File: config.mk
export PLATFORM = ihp-sg13g2
export DESIGN_NAME = led_ownership_arbiter
export DESIGN_NICKNAME = d
export VERILOG_FILES = /design/src/rtl/led_ownership_arbiter.sv
export SDC_FILE = /design/constraint.sdc
export NUM_CORES = 1
export LEC_CHECK = 0
export BUFFER_PORTS_ARGS = -buffer_cell sg13g2_buf_1
export CORE_AREA = 20 20 182 145
export DETAILED_ROUTE_END_ITERATION = 8
export DIE_AREA = 0 0 202 165
export GPL_TIMING_DRIVEN = 0
export HOLD_SLACK_MARGIN = 0.08
export PLACE_DENSITY_LB_ADDON = 0.3
export SLEW_MARGIN = 10
export SYNTH_ARGS = -nofsm -noshare
export SYNTH_HDL_FRONTEND = slang
export SYNTH_SLANG_ARGS = --single-unit
File: constraint.sdc
create_clock -name SYS_CLK -period 1.8 [get_ports SYS_CLK]
set_input_delay 0.27 -clock SYS_CLK [delete_from_list [all_inputs] [get_ports SYS_CLK]]
set_output_delay 0.27 -clock SYS_CLK [all_outputs]
set_load 0.01 [all_outputs]
File: src/rtl/led_ownership_arbiter.sv
// led_ownership_arbiter
//    Glue between the BeMicro MAX 10 board I/O and the Nios II system.
//    - Debounces the four raw active-low pushbuttons for the CPU button PIO.
//    - Arbitrates the eight user LEDs between the CPU LED PIO and a hardware
//      status source with a round-robin grant FSM and a bounded hold time
//      whenever the other requester is waiting.
//    - Shows an idle pattern on the LEDs when nobody owns them.
//
// Optional feature macro: LED_ARB_HEARTBEAT_EN
//    defined   : in IDLE, USER_LED[1] blinks with a half-period of HEARTBEAT_HALF
//                cycles from a free-running counter; the other LEDs stay off.
//    undefined : in IDLE all LEDs are off and no heartbeat counter is built.
//
// Ports
//    SYS_CLK   in   1      system clock
//    reset_n   in   1      asynchronous active-low reset
//    PB        in   [4:1]  raw pushbuttons, active-low, asynchronous
//    pb_db     out  [4:1]  debounced buttons, active-low
//    pb_press  out  [4:1]  one-cycle pulse on each debounced press (1->0)
//    cpu_req   in   1      CPU requests the LEDs
//    cpu_led   in   [7:0]  CPU pattern, active-high
//    cpu_gnt   out  1      CPU owns the LEDs
//    hw_req    in   1      hardware source requests the LEDs
//    hw_led    in   [7:0]  hardware pattern, active-high
//    hw_gnt    out  1      hardware source owns the LEDs
//    USER_LED  out  [8:1]  board LEDs, active-low, registered

module led_ownership_arbiter #(
   parameter int DEBOUNCE_CYCLES = 500000,
   parameter int MAX_HOLD        = 50000000,
   parameter int HEARTBEAT_HALF  = 25000000
) (
   input  logic       SYS_CLK,
   input  logic       reset_n,
   input  logic [4:1] PB,
   output logic [4:1] pb_db,
   output logic [4:1] pb_press,
   input  logic       cpu_req,
   input  logic [7:0] cpu_led,
   output logic       cpu_gnt,
   input  logic       hw_req,
   input  logic [7:0] hw_led,
   output logic       hw_gnt,
   output logic [8:1] USER_LED
);

   // Counters below 2 would collapse to zero width.
   if (DEBOUNCE_CYCLES < 2 || MAX_HOLD < 2 || HEARTBEAT_HALF < 2) begin : g_bad_params
      $error("led_ownership_arbiter: DEBOUNCE_CYCLES, MAX_HOLD and HEARTBEAT_HALF must be >= 2");
   end

   localparam int DB_W   = $clog2(DEBOUNCE_CYCLES);
   localparam int HOLD_W = $clog2(MAX_HOLD);

   localparam logic [DB_W-1:0]   DB_LAST   = DB_W'(DEBOUNCE_CYCLES - 1);
   localparam logic [HOLD_W-1:0] HOLD_LAST = HOLD_W'(MAX_HOLD - 1);

   localparam logic [1:0] S_IDLE = 2'd0;
   localparam logic [1:0] S_CPU  = 2'd1;
   localparam logic [1:0] S_HW   = 2'd2;

   logic [4:1]      sync1_q, sync1_d;
   logic [4:1]      sync2_q, sync2_d;
   logic [4:1]      stable_q, stable_d;
   logic [4:1]      press_q, press_d;
   logic [DB_W-1:0] db_cnt_q [4:1];
   logic [DB_W-1:0] db_cnt_d [4:1];

   logic [1:0]        state_q, state_d;
   logic [HOLD_W-1:0] hold_q, hold_d;
   logic              rr_q, rr_d;
   logic [7:0]        led_q, led_d;
   logic [7:0]        idle_pattern;

   // Debounce: a button's counter only runs while its synchronized level
   // disagrees with the accepted level, so any bounce back to the accepted
   // level restarts the wait. A press pulse fires on the same edge the
   // accepted level falls.
   always_comb begin
      sync1_d = PB;
      sync2_d = sync1_q;
      for (int i = 1; i <= 4; i++) begin
         db_cnt_d[i] = '0;
         stable_d[i] = stable_q[i];
         press_d[i]  = 1'b0;
         if (sync2_q[i] != stable_q[i]) begin
            if (db_cnt_q[i] == DB_LAST) begin
               stable_d[i] = sync2_q[i];
               press_d[i]  = stable_q[i];
            end else begin
               db_cnt_d[i] = db_cnt_q[i] + DB_W'(1);
            end
         end
      end
   end

   // Grant FSM. rr_q records the last owner (1 = hardware), so a tie in IDLE
   // goes to the other side; its reset value hands the first tie to the CPU.
   // An owner is only revoked once its hold counter has saturated and the
   // other side is waiting.
   always_comb begin
      state_d = state_q;
      case (state_q)
         S_IDLE: begin
            if (cpu_req && hw_req) state_d = rr_q ? S_CPU : S_HW;
            else if (cpu_req)      state_d = S_CPU;
            else if (hw_req)       state_d = S_HW;
         end
         S_CPU: begin
            if (!cpu_req)                          state_d = hw_req ? S_HW : S_IDLE;
            else if (hw_req && hold_q == HOLD_LAST) state_d = S_HW;
         end
         S_HW: begin
            if (!hw_req)                            state_d = cpu_req ? S_CPU : S_IDLE;
            else if (cpu_req && hold_q == HOLD_LAST) state_d = S_CPU;
         end
         default: state_d = S_IDLE;
      endcase
   end

   // Hold counter restarts on every state entry and saturates while owned;
   // the round-robin pointer follows each new grant.
   always_comb begin
      hold_d = hold_q;
      rr_d   = rr_q;
      if (state_d != state_q) begin
         hold_d = '0;
         if (state_d == S_CPU)     rr_d = 1'b0;
         else if (state_d == S_HW) rr_d = 1'b1;
      end else if (state_q != S_IDLE && hold_q != HOLD_LAST) begin
         hold_d = hold_q + HOLD_W'(1);
      end
   end

`ifdef LED_ARB_HEARTBEAT_EN
   localparam int HB_W = $clog2(HEARTBEAT_HALF);
   localparam logic [HB_W-1:0] HB_LAST = HB_W'(HEARTBEAT_HALF - 1);

   logic [HB_W-1:0] hb_cnt_q, hb_cnt_d;
   logic            hb_q, hb_d;

   // Free-running heartbeat; it ignores the FSM so the blink phase depends
   // only on time since reset.
   always_comb begin
      hb_cnt_d = hb_cnt_q + HB_W'(1);
      hb_d     = hb_q;
      if (hb_cnt_q == HB_LAST) begin
         hb_cnt_d = '0;
         hb_d     = ~hb_q;
      end
   end

   always_ff @(posedge SYS_CLK or negedge reset_n) begin
      if (!reset_n) begin
         hb_cnt_q <= '0;
         hb_q     <= 1'b0;
      end else begin
         hb_cnt_q <= hb_cnt_d;
         hb_q     <= hb_d;
      end
   end

   assign idle_pattern = {7'h7F, ~hb_q};
`else
   assign idle_pattern = 8'hFF;
`endif

   // LED mux is registered from the current owner, so LEDs lag the grant by
   // one cycle and track owner data with one cycle of latency.
   always_comb begin
      case (state_q)
         S_CPU:   led_d = ~cpu_led;
         S_HW:    led_d = ~hw_led;
         default: led_d = idle_pattern;
      endcase
   end

   always_ff @(posedge SYS_CLK or negedge reset_n) begin
      if (!reset_n) begin
         sync1_q  <= 4'hF;
         sync2_q  <= 4'hF;
         stable_q <= 4'hF;
         press_q  <= 4'h0;
         for (int i = 1; i <= 4; i++) db_cnt_q[i] <= '0;
         state_q  <= S_IDLE;
         hold_q   <= '0;
         rr_q     <= 1'b1;
         led_q    <= 8'hFF;
      end else begin
         sync1_q  <= sync1_d;
         sync2_q  <= sync2_d;
         stable_q <= stable_d;
         press_q  <= press_d;
         for (int i = 1; i <= 4; i++) db_cnt_q[i] <= db_cnt_d[i];
         state_q  <= state_d;
         hold_q   <= hold_d;
         rr_q     <= rr_d;
         led_q    <= led_d;
      end
   end

   assign pb_db    = stable_q;
   assign pb_press = press_q;
   assign cpu_gnt  = (state_q == S_CPU);
   assign hw_gnt   = (state_q == S_HW);
   assign USER_LED = led_q;

endmodule

# ---- After elaboration in Yosys (flattened, before gate mapping)
# Index checks and enable logic that the tools add are counted.
# W data, S select, Z words.
dict set report word_totals {
  regBits 129
  latch_bits 0
  ramBits 0
  romBits 0
  inputBits 24
  elab_cells 82
  n_memories 0
}
dict set report classes {
  n_addsub 5
  n_mul 0
  div 0
  n_lt_le_gt_ge 0
  eq_ne 15
  shifts 0
  n_mux 32
  n_bitwise 2
  n_reduce_logical 13
}
# op n
set op_table {}
lappend op_table {{$mux W19} 8}
lappend op_table {{$add A19 B1 Y19 const B} 4}
lappend op_table {{$eq A19 B19 Y1 const B} 4}
lappend op_table {{$mux W26} 2}
lappend op_table {{$add A26 B1 Y26 const B} 1}
lappend op_table {{$eq A26 B26 Y1 const B} 1}
lappend op_table {{$ne A26 B26 Y1 const B} 1}
lappend op_table {{$mux W2} 9}
lappend op_table {{$not A8 Y8} 2}
lappend op_table {{$pmux W8 S2} 1}
lappend op_table {{$mux W1} 11}
lappend op_table {{$reduce_and A2 Y1} 5}
lappend op_table {{$pmux W2 S3} 1}
lappend op_table {{$reduce_bool A2 Y1} 3}
lappend op_table {{$eq A2 B1 Y1 const B} 2}
lappend op_table {{$eq A2 B2 Y1 const B} 2}
lappend op_table {{$logic_and A1 B1 Y1} 4}
lappend op_table {{$ne A1 B1 Y1} 4}
lappend op_table {{$logic_not A2 Y1} 1}
lappend op_table {{$ne A2 B2 Y1} 1}

# ---- Logic depth before layout (Yosys ltp)
# Gate-level depths: netlist of the first run.
dict set report logic_depth {
  word_depth 8
  ltp_mapped 9
}

# ---- Worst setup path before layout of the first run
# No wires, ideal clock.
dict set report synth_timing {
  kind {register to register}
  start {reg hold_q[4]}
  end {reg hold_q[17]}
  setup_ps 119
  t_arrival_ps 1196
  t_required_ps 1681
  slack_ps 485
  stages_incl_launch_ff 8
  path_buffers 2
  cell_sequence {dfrbpq_1 > nand4_1 > nor4_2 > nand4_1 > a22oi_1 > buf_8 > buf_16 > nor2_2}
}
dict set report synth_between {
  elab_chain_len 7
  elab_cells_between_ends 15
  classes_between {add/sub (1); eq/ne (3); mux (7); reduce/logical (4)}
}
# item line_no
set synth_lines {}
lappend synth_lines {{from (decl)} 70} ;# logic [HOLD_W-1:0] hold_q, hold_d;
lappend synth_lines {{from (signal assigned)} 196} ;# hold_q <= hold_d;
lappend synth_lines {{$eq A26 B26 Y1} {111, 115}}
lappend synth_lines {{$logic_and A1 B1 Y1 (on tied branches)} {115, 111}}
lappend synth_lines {{$mux W2 (on tied branches)} {115, 111}}
lappend synth_lines {{$mux W2 (on tied branches)} {114, 110}}
lappend synth_lines {{$pmux W2 S3} 103} ;# case (state_q)
lappend synth_lines {{$ne A2 B2 Y1} 126} ;# if (state_d != state_q) begin
lappend synth_lines {{$mux W26 / $reduce_bool A2 Y1 (equally long branches)} -}
# Parallel ways exist; a longest one is shown, timed or not. The select of a mux whose other input is x is not followed.
# A chain may end at the register's enable or synchronous reset.

# ---- Final worst setup path of the first run
dict set report layout_timing {
  start {reg hold_q[0]}
  end {reg hold_q[5]}
}
# Same word-level chain as after synthesis.

==> results of run 1 <==
## routing by layer
| layer | share of wire, % | vias up |
|---|---|---|
| Metal5 | 0.021 | - |
| Metal4 | 2.0 | 4 |
| Metal3 | 44 | 95 |
| Metal2 | 54 | 2326 |
| Metal1 | - | 2568 |
## flip-flops by register name, summed over array words and instances (netlist names)
name,count
sync1_q,4
rr_q,1
db_cnt_q,76
pb_press,4
sync2_q,4
state_q,2
USER_LED,8
hold_q,26
pb_db,4
## power breakdown
| part | internal (mW) | total [mW] | switching, mW |
|---|---|---|---|
| combinational | 0.175 | 0.388 | 0.213 |
| sequential | 3.98 | 4.00 | 0.0288 |
| clock | 2.63 | 3.69 | 1.06 |
| total | 6.78 | 8.08 | 1.30 |
## cell usage after synthesis (all sizes together) (4+ instances only)
cell / instances / share of area [%]
a22oi: 10 / 0.94
nand3: 38 / 3.0
nand2b: 6 / 0.47
nor3: 10 / 0.85
nor2b: 4 / 0.31
or3: 12 / 1.3
nor2: 94 / 6.3
dfrbpq: 129 / 55
or2: 6 / 0.49
nand2: 36 / 2.3
xnor2: 42 / 5.3
xor2: 45 / 5.6
a21oi: 17 / 1.3
inv: 38 / 1.8
nand4: 33 / 3.1
and2: 13 / 1.0
and3: 9 / 0.99
o21ai: 22 / 1.7
buf: 42 / 4.2
and4: 14 / 1.8
nor4: 18 / 1.9
## worst paths after layout
check | end | slack (ns) | cells after the start
setup / recovery | hold_q[5] | 0.10 | 9
hold / removal | USER_LED[5] | 0.1 | 3
setup reg to reg | hold_q[5] | 0.10 | 9
hold reg to reg | sync2_q[2] | 0.19 | 0
max in group asynchronous | db_cnt_q[51] | 0.77 | 5
min in group asynchronous | db_cnt_q[64] | 0.37 | 3
## logic make-up after synthesis
family                 after synthesis  share of synthesized area (%)
flip-flops                         129                           54.6
XOR/XNOR                            87                           10.9
AO/OA/AOI/OAI                       52                           4.36
AND/OR/NAND/NOR                    296                           24.1
buffers and inverters               80                           6.04
## final cells by class
cell class	instances	area share, %
Buffer	42	3.54
Inverter	38	1.49
Clock buffer	49	10.8
Clock inverter	1	0.0392
Sequential cell	129	45.5
Multi-Input combinational cell	435	32.8
Timing Repair Buffer	93	5.79
## repair_timing
item | in CTS | in global routing
resized for setup | 0 | 1
pin swaps | 2 | 1
hold buffers | 10 | 4
hold endpoints to repair | 10 | 3
endpoints found under the setup margin | 16 | 15
setup buffers | 1 | 1
## per-stage QoR
step | TNS [ns] | hold slack (ns) | setup WS [ns] | instances | power, mW
3_5_place_dp | -0.802 | 0.184 | -0.0998 | 721 | 4.39
3_3_place_gp | -210.50 | 0.184 | -1.68 | 683 | 4.38
5_1_grt | 0 | 0.0823 | 0.0345 | 787 | 8.29
6_report | 0 | 0.0995 | 0.105 | 787 | 8.08
2_1_floorplan | 0 | 0.184 | 0.485 | 644 | 4.25
4_1_cts | 0 | 0.0809 | 0.0229 | 782 | 8.09
## placed cells by master, fill, tap and decap left out, types with 11 or more instances in the layout
master / synthesis / final
buf_16: 2 / 18
nor2_2: 13 / 13
xor2_1: 45 / 45
dfrbpq_1: 129 / 129
xnor2_1: 42 / 42
nor4_1: 16 / 16
nor2_1: 81 / 81
and4_1: 14 / 14
dlygate4sd3_1: 0 / 14
o21ai_1: 22 / 22
or3_1: 11 / 11
buf_1: 31 / 109
inv_1: 38 / 39
nand4_1: 33 / 33
a21oi_1: 17 / 17
and2_1: 13 / 13
nand2_1: 36 / 36
buf_8: 5 / 38
nand3_1: 38 / 38
## tightest hold or removal path: cells and delay by family
family	cells	cell delay, ns
AO/OA/AOI/OAI	1	0.07
buffers and inverters	2	0.08
==> impl_metrics.toml, run 1 <==
[sta]
rsz0062_at_grt = "no"
period_needed_ns = 1.70
finalCritPeriodShare_pct = 94.2
drv_slew = 0
fanout_violations = 1
finClkSkew_ns = 0.00624
final_hold_viol_count = 0
slew-limit-headroom_pct = 81.0
setup_viol = 0
worst_pin_slew_ns = 0.475
max_freq_mhz = 590

[layout]
fin_nets = 812
multi_input_area_um2 = 4550
final_area_um2 = 13900
seq_area_um2 = 6320
fin_util_pct = 71.0
antenna_cells = 0
area_delta_synth_final_pct = 20.0
fill_cells = 811
drive_gt1_share_pct = 10.0

[setup_path]
crit_fanout = 8
criticalPathCategory = "reg -> reg"
cp_top_family = "simple AND/OR/NAND/NOR gates"
worstPathArrival_ns = 1.93
rr_startpoint = "hold_q[0]"
slowest_stage = "nor4_2"
cp_cell_sequence = "buf_4 -> nand3_1 -> nor4_2 -> nand4_1 -> a22oi_1 -> buf_8 -> buf_16 -> buf_1 -> a21oi_1"
endpoint_kind = "register"
crit_buf_inv = 4
crit_path_start = "hold_q[0]"
required_ns = 2.03
cp-start-kind = "register"
cpPeakStageDelay_ns = 0.27

[drt]
wl_metal3_mm = 8.32
remaining_drc_errors = 0
wl_per_cell_um = 24.1
drt_iter0_markers = 256
vias = 4993
viasPerCell = 6.34
wl_metal2_mm = 10.2
metal4_wirelength_um = 381
wirelength_mm = 18.9
postRouteAntennaNets = 0
dr.pass1.iters = 5

[global_route]
grt_max_degree = 17
grt_use_metal3_pct = 11.9
grt_pass1_wl_mm = 31.4
grtUsagemetal2_pct = 21.0
first_global_vias = 5105
grt-ovfl-total = 0
grt_usage_pct = 7.92
use_metal4_pct = 0.0414
antenna_found_initial = 0
busiest_layer = "Metal2"

[logic_synthesis]
ys_ff_latch = 129
netlist_instances = 644
yosysUniqueCellTypes = 32
ys_seq_area_share_pct = 54.6
yosys_warnings = 1
syn_avg_cell_area_um2 = 18.0
syn-num-nets = 668
ys.flop_type = "dfrbpq_1"
syn_area_um2 = 11600

[flow_run]
cap_violations = 0

[clock_tree]
cts.htree.levels = 5
clkTransAtPathRegs_ns = 0.02
clockBufferDepth = 3
root_buffer = "buf_8"
clock_latency_ns = 0.37
cts_tree = "done"
clock_sinks = 129
numCtsBuffers = 49

[place]
port-buffer-count = 39
place.gp.congestion = 0.569
dpl_cell_area_um2 = 12100
place.detailed.hpwl_mm = 13.0

[hold_path]
holdCritPathClass = "in -> reg"
holdCritStartpoint = "hw_led[4]"

[floorplanning]
io_pins = 42
start_util_pct = 59.1
die_y_um = 165
coreArea_um2 = 19600
taps = 0
fp-row-count = 32
dieArea_um2 = 33300
die-width_um = 202

[pwr]
p_leak_nw = 463
vdd_drop_max_uv = 5710
p_per_area_nw_per_um2 = 582

[status]
status = "complete, but fails checks"
violations = "fanout limit"
Note: power is estimated with default switching activity, not from simulation.
==> inputs of run 2 (changes only) <==
CELL_PAD_IN_SITES_DETAIL_PLACEMENT = 0   (was unset)
CELL_PAD_IN_SITES_GLOBAL_PLACEMENT = 1   (was unset)
CORE_AREA = 20 20 199 158   (was 20 20 182 145)
DIE_AREA = 0 0 219 178   (was 0 0 202 165)
==> run 2 against run 1 <==
Against the previous run:
- the flow still finishes with violations (fanout limit)
- sequential cell count stayed put
- worst setup slack improved by 0.020 ns
- design area up 0.39%
- non-clock buffer count increased by 4
- total power barely moved
- sequential power about the same
- critical path depth increased by 3
- largest cell class unchanged
- largest power group unchanged
- highest routed layer is now Metal4
==> impl_metrics.toml, run 2 (synthesis gave the netlist of run 1 again) <==
[hold_path]
holdCritStartpoint = "cpu_led[1]"
holdCritPathClass = "in -> reg"
hold_path_depth = 3
hold_end = "USER_LED[2]"

[floorplanning]
taps = 0
start_util_pct = 49.0
die_y_um = 178
fp-row-count = 35
io_pins = 42
dieArea_um2 = 39000
die-width_um = 219
coreArea_um2 = 23600

[setup_path]
rr_endpoint = "hold_q[16]"
ff2ff_setup_slack_ns = 0.12
rr_startpoint = "state_q[0]"
endpoint_kind = "register"
crit_fanout = 8
criticalPathCategory = "reg -> reg"
worstRegToRegCells = 12
worstPathArrival_ns = 1.91
cp-start-kind = "register"
required_ns = 2.04

[layout]
fin_nets = 816
fin_util_pct = 59.0
seq_area_um2 = 6320
regMostFlops = "db_cnt_q"
layout_common_cells = "dfrbpq_1 (129), buf_1 (111), nor2_1 (81)"
largest_register_ffs = 76
antenna_cells = 0
final_area_um2 = 13900
layout_commonest_cell = "dfrbpq_1"
multi_input_area_um2 = 4550
drive_gt1_share_pct = 9.86
area_delta_synth_final_pct = 20.5
fill_cells = 1195

[flow_run]
cap_violations = 0

[pwr]
clock_power_share_pct = 45.5
p_leak_nw = 705
power.share.sequential_pct = 49.6
p_per_area_nw_per_um2 = 579
vdd_drop_max_uv = 11000
power.switching_mw = 1.28
switching_share_pct = 15.9
power_frac_comb_pct = 4.9
internal-power_mw = 6.79

[clock_tree]
ctsResizeCount = 0
clockBufferDepth = 3
clock_sinks = 129
clock_latency_ns = 0.36
numCtsBuffers = 49
root_buffer = "buf_8"
clkTransAtPathRegs_ns = 0.03
cts.htree.levels = 5
cts_tree = "done"

[global_route]
grt_usage_pct = 6.36
first_global_vias = 5015
grt_pass1_wl_mm = 29.9
grt-ovfl-total = 0
antenna_found_initial = 0
grt_max_degree = 17

[status]
status = "complete, but fails checks"
violations = "fanout limit"

[sta]
fin_ws_ns = 0.125
finClkSkew_ns = 0.00811
max_freq_mhz = 597
fanout_violations = 1
setup-tns-final_ns = 0
rsz0062_at_grt = "no"
setup_viol = 0
slew-limit-headroom_pct = 84.4
drv_slew = 0
finalCritPeriodShare_pct = 93.1
hold_ws_ns = 0.101
period_needed_ns = 1.68
worst_pin_slew_ns = 0.391
final_hold_viol_count = 0

[drt]
remaining_drc_errors = 0
postRouteAntennaNets = 0
viasPerCell = 5.94
wirelength_mm = 17.9
drt_iter0_markers = 185
dr.pass1.iters = 4
vias = 4695
wl_per_cell_um = 22.7

[place]
post-place-ws_ns = -0.0351
place.detailed.hpwl_mm = 12.7
dpl_cell_area_um2 = 12100
port-buffer-count = 39
place.gp.congestion = 0.575
## run 2: changes by cell type in the layout (fill, tap and decap cells not counted), sizes merged
cell and delta:
buf +1, dlygate4sd3 +3
## run 2: worst max-delay path, cell delays in order, from the launching register on
cell      delay [ns]
dfrbpq_1        0.17
buf_4           0.08
buf_1           0.15
nor2b_1         0.13
buf_1           0.11
buf_1           0.18
a22oi_1         0.09
inv_1           0.05
a22oi_1         0.10
buf_8           0.12
buf_16          0.08
buf_1           0.19
nor2_2          0.09
## run 2: cell type report
cell class                      instances  area share (%)
Clock inverter                          1          0.0391
Timing Repair Buffer                   97            6.16
Sequential cell                       129            45.3
Multi-Input combinational cell        435            32.7
Clock buffer                           49            10.8
Inverter                               38            1.48
Buffer                                 42            3.53
## run 2: worst max-delay path by stage
stage	startpoint	slack [ns]	endpoint
2_1_floorplan	hold_q[4]	0.49	hold_q[17]
3_3_place_gp	reset_n	-1.80	db_cnt_q[13]
3_5_place_dp	hold_q[3]	-0.04	hold_q[16]
4_1_cts	hold_q[3]	0.09	hold_q[16]
5_1_grt	state_q[0]	0.008	hold_q[20]
6_report	state_q[0]	0.12	hold_q[16]
## run 2: power by group through the flow
| stage | Clock [mW] | Combinational [mW] | Sequential, mW |
|---|---|---|---|
| 2_1_floorplan | 0 | 0.226 | 4.03 |
| 3_3_place_gp | 0 | 0.331 | 4.06 |
| 3_5_place_dp | 0 | 0.364 | 4.03 |
| 4_1_cts | 3.71 | 0.401 | 4.00 |
| 5_1_grt | 3.84 | 0.438 | 4.01 |
| 6_report | 3.67 | 0.397 | 4.00 |
## run 2: repair_timing
action                     in CTS  in global routing
pin swaps                       1                  0
hold buffers                   17                  0
setup buffers                   2                  1
setup endpoints to repair       8                 15
hold endpoints to repair       12                  0
## run 2: layer usage
| layer | global-route usage, % | routed length, um |
|---|---|---|
| Metal2 | 15.2 | 9460 |
| Metal3 | 10.7 | 8390 |
| Metal4 | 0 | 76 |
| Metal5 | 0 | 0 |
## run 2: through the flow
step,total power [mW],instances
final,8.07,791
after global routing,8.29,791
after CTS,8.11,790
after detailed placement,4.40,721
after global placement,4.39,683
after floorplan,4.25,644
==> inputs of run 3 (changes only) <==
CORE_AREA = 20 20 235 184   (was 20 20 199 158)
DIE_AREA = 0 0 255 204   (was 0 0 219 178)
==> run 3 against run 2 <==
Against the previous run:
- the flow still finishes with violations (fanout limit)
- routed wire length up 5.3%
- non-clock buffer count decreased by 5
- hold slack better by 0.0040 ns
- sequential cell count unchanged
- design area is 0.51% lower
- combinational power is 4% lower
- critical path type unchanged
==> impl_metrics.toml, run 3 (synthesis gave the netlist of run 1 again) <==
[pwr]
switching_share_pct = 16.0
power.share.sequential_pct = 49.6
p_per_area_nw_per_um2 = 582
clock_power_share_pct = 45.6
power_mw = 8.07
vdd_drop_max_uv = 5550
internal-power_mw = 6.78
power_frac_comb_pct = 4.8
p_leak_nw = 1350
power.switching_mw = 1.29

[drt]
wirelength_mm = 18.9
wl_per_cell_um = 24.0
vias = 4760
dr.pass1.iters = 4
remaining_drc_errors = 0
drt_iter0_markers = 132
viasPerCell = 6.06
postRouteAntennaNets = 0

[floorplanning]
dieArea_um2 = 52000
io_pins = 42
die-width_um = 255
taps = 0
start_util_pct = 34.0
fp-row-count = 42
die_y_um = 204
coreArea_um2 = 34100

[layout]
largest_register_ffs = 76
fin_nets = 811
fill_cells = 2048
regMostFlops = "db_cnt_q"
antenna_cells = 0
drive_gt1_share_pct = 10.3
layout_common_cells = "dfrbpq_1 (129), buf_1 (108), nor2_1 (81)"
fin_util_pct = 40.7
layout_commonest_cell = "dfrbpq_1"
area_delta_synth_final_pct = 19.9

[sta]
worst_pin_slew_ns = 0.393
setup-tns-final_ns = 0
finalCritPeriodShare_pct = 90.4
fin_ws_ns = 0.173
final_hold_viol_count = 0
rsz0062_at_grt = "no"
finClkSkew_ns = 0.0109
fanout_violations = 1
hold_ws_ns = 0.105
drv_slew = 0
slew-limit-headroom_pct = 84.3
setup_viol = 0
period_needed_ns = 1.63
max_freq_mhz = 615

[clock_tree]
root_buffer = "buf_8"
clock_sinks = 129
cts_tree = "done"
clock_latency_ns = 0.37
cts.htree.levels = 5
numCtsBuffers = 49
clockBufferDepth = 3
clkTransAtPathRegs_ns = 0.03

[setup_path]
worstPathArrival_ns = 1.86
required_ns = 2.03
rr_endpoint = "hold_q[5]"
cp-start-kind = "register"
worstRegToRegCells = 9
crit_fanout = 8
endpoint_kind = "register"
rr_startpoint = "hold_q[2]"
ff2ff_setup_slack_ns = 0.17
criticalPathCategory = "reg -> reg"

[status]
status = "complete, but fails checks"
violations = "fanout limit"

[place]
place.detailed.hpwl_mm = 13.9
post-place-ws_ns = -0.0540
port-buffer-count = 39
place.gp.congestion = 0.555

[global_route]
use_metal4_pct = 0
grt_use_metal3_pct = 8.90
grt_usage_pct = 4.93
grt_max_degree = 17
grtUsagemetal2_pct = 11.0
grt_pass1_wl_mm = 30.9
busiest_layer = "Metal2"
grt-ovfl-total = 0
antenna_found_initial = 0
first_global_vias = 5125

[flow_run]
cap_violations = 0

[hold_path]
holdCritPathClass = "in -> reg"
hold_path_depth = 3
holdCritStartpoint = "hw_led[2]"
hold_end = "USER_LED[3]"
[run 3: layout make-up]
| cell class | count | area, um2 | area share [%] |
|---|---|---|---|
| Multi-Input combinational cell | 435 | 4550 | 32.8 |
| Clock inverter | 1 | 5.44 | 0.0393 |
| Clock buffer | 49 | 1500 | 10.8 |
| Timing Repair Buffer | 92 | 787 | 5.68 |
| Buffer | 42 | 492 | 3.55 |
| Sequential cell | 129 | 6320 | 45.6 |
| Inverter | 38 | 207 | 1.49 |
[run 3: repair_timing]
item / 4_1_cts / 5_1_grt
setup buffers: 1 / 1
gates resized for setup: 0 / 2
pin swaps: 1 / 1
endpoints found under the hold margin: 12 / 0
hold buffers: 12 / 0
endpoints found under the setup margin: 8 / 16
[run 3: how the worst max path moves through the flow]
stage / startpoint / end / slack (ns) / cells past startpoint
finish: hold_q[2] / hold_q[5] / 0.17 / 9
global route: hold_q[2] / hold_q[8] / 0.03 / 9
CTS: hold_q[0] / hold_q[20] / 0.04 / 9
detailed placement: hold_q[4] / hold_q[17] / -0.05 / 8
global placement: reset_n / db_cnt_q[14] / -1.87 / 1
floorplan: hold_q[4] / hold_q[17] / 0.49 / 7
[run 3: metrics by stage]
step	cells	instance area [um2]
global placement	683	11900
floorplan	644	11600
CTS	785	13900
global route	786	13900
finish	786	13900
detailed placement	722	12100
[run 3: worst max-delay path: stages, from the launching register on]
cell      delay [ns]
dfrbpq_1        0.21
nand4_1         0.13
buf_4           0.11
nor4_2          0.23
nand4_1         0.20
a22oi_1         0.16
buf_8           0.13
buf_16          0.08
buf_1           0.17
a21oi_1         0.07
[run 3: metal layers]
layer / routed length (um) / vias to the layer above
Metal1: - / 2564
Metal4: 105 / 0
Metal5: 0 / -
Metal2: 9480 / 2163
Metal3: 9290 / 33
[run 3: power by group through the flow]
stage | sequential (mW) | clock, mW | combinational, mW
after detailed placement | 4.03 | 0 | 0.370
after CTS | 4.00 | 3.75 | 0.388
final | 4.00 | 3.68 | 0.383
after global placement | 4.06 | 0 | 0.337
after floorplan | 4.03 | 0 | 0.226
after global routing | 4.01 | 3.88 | 0.423
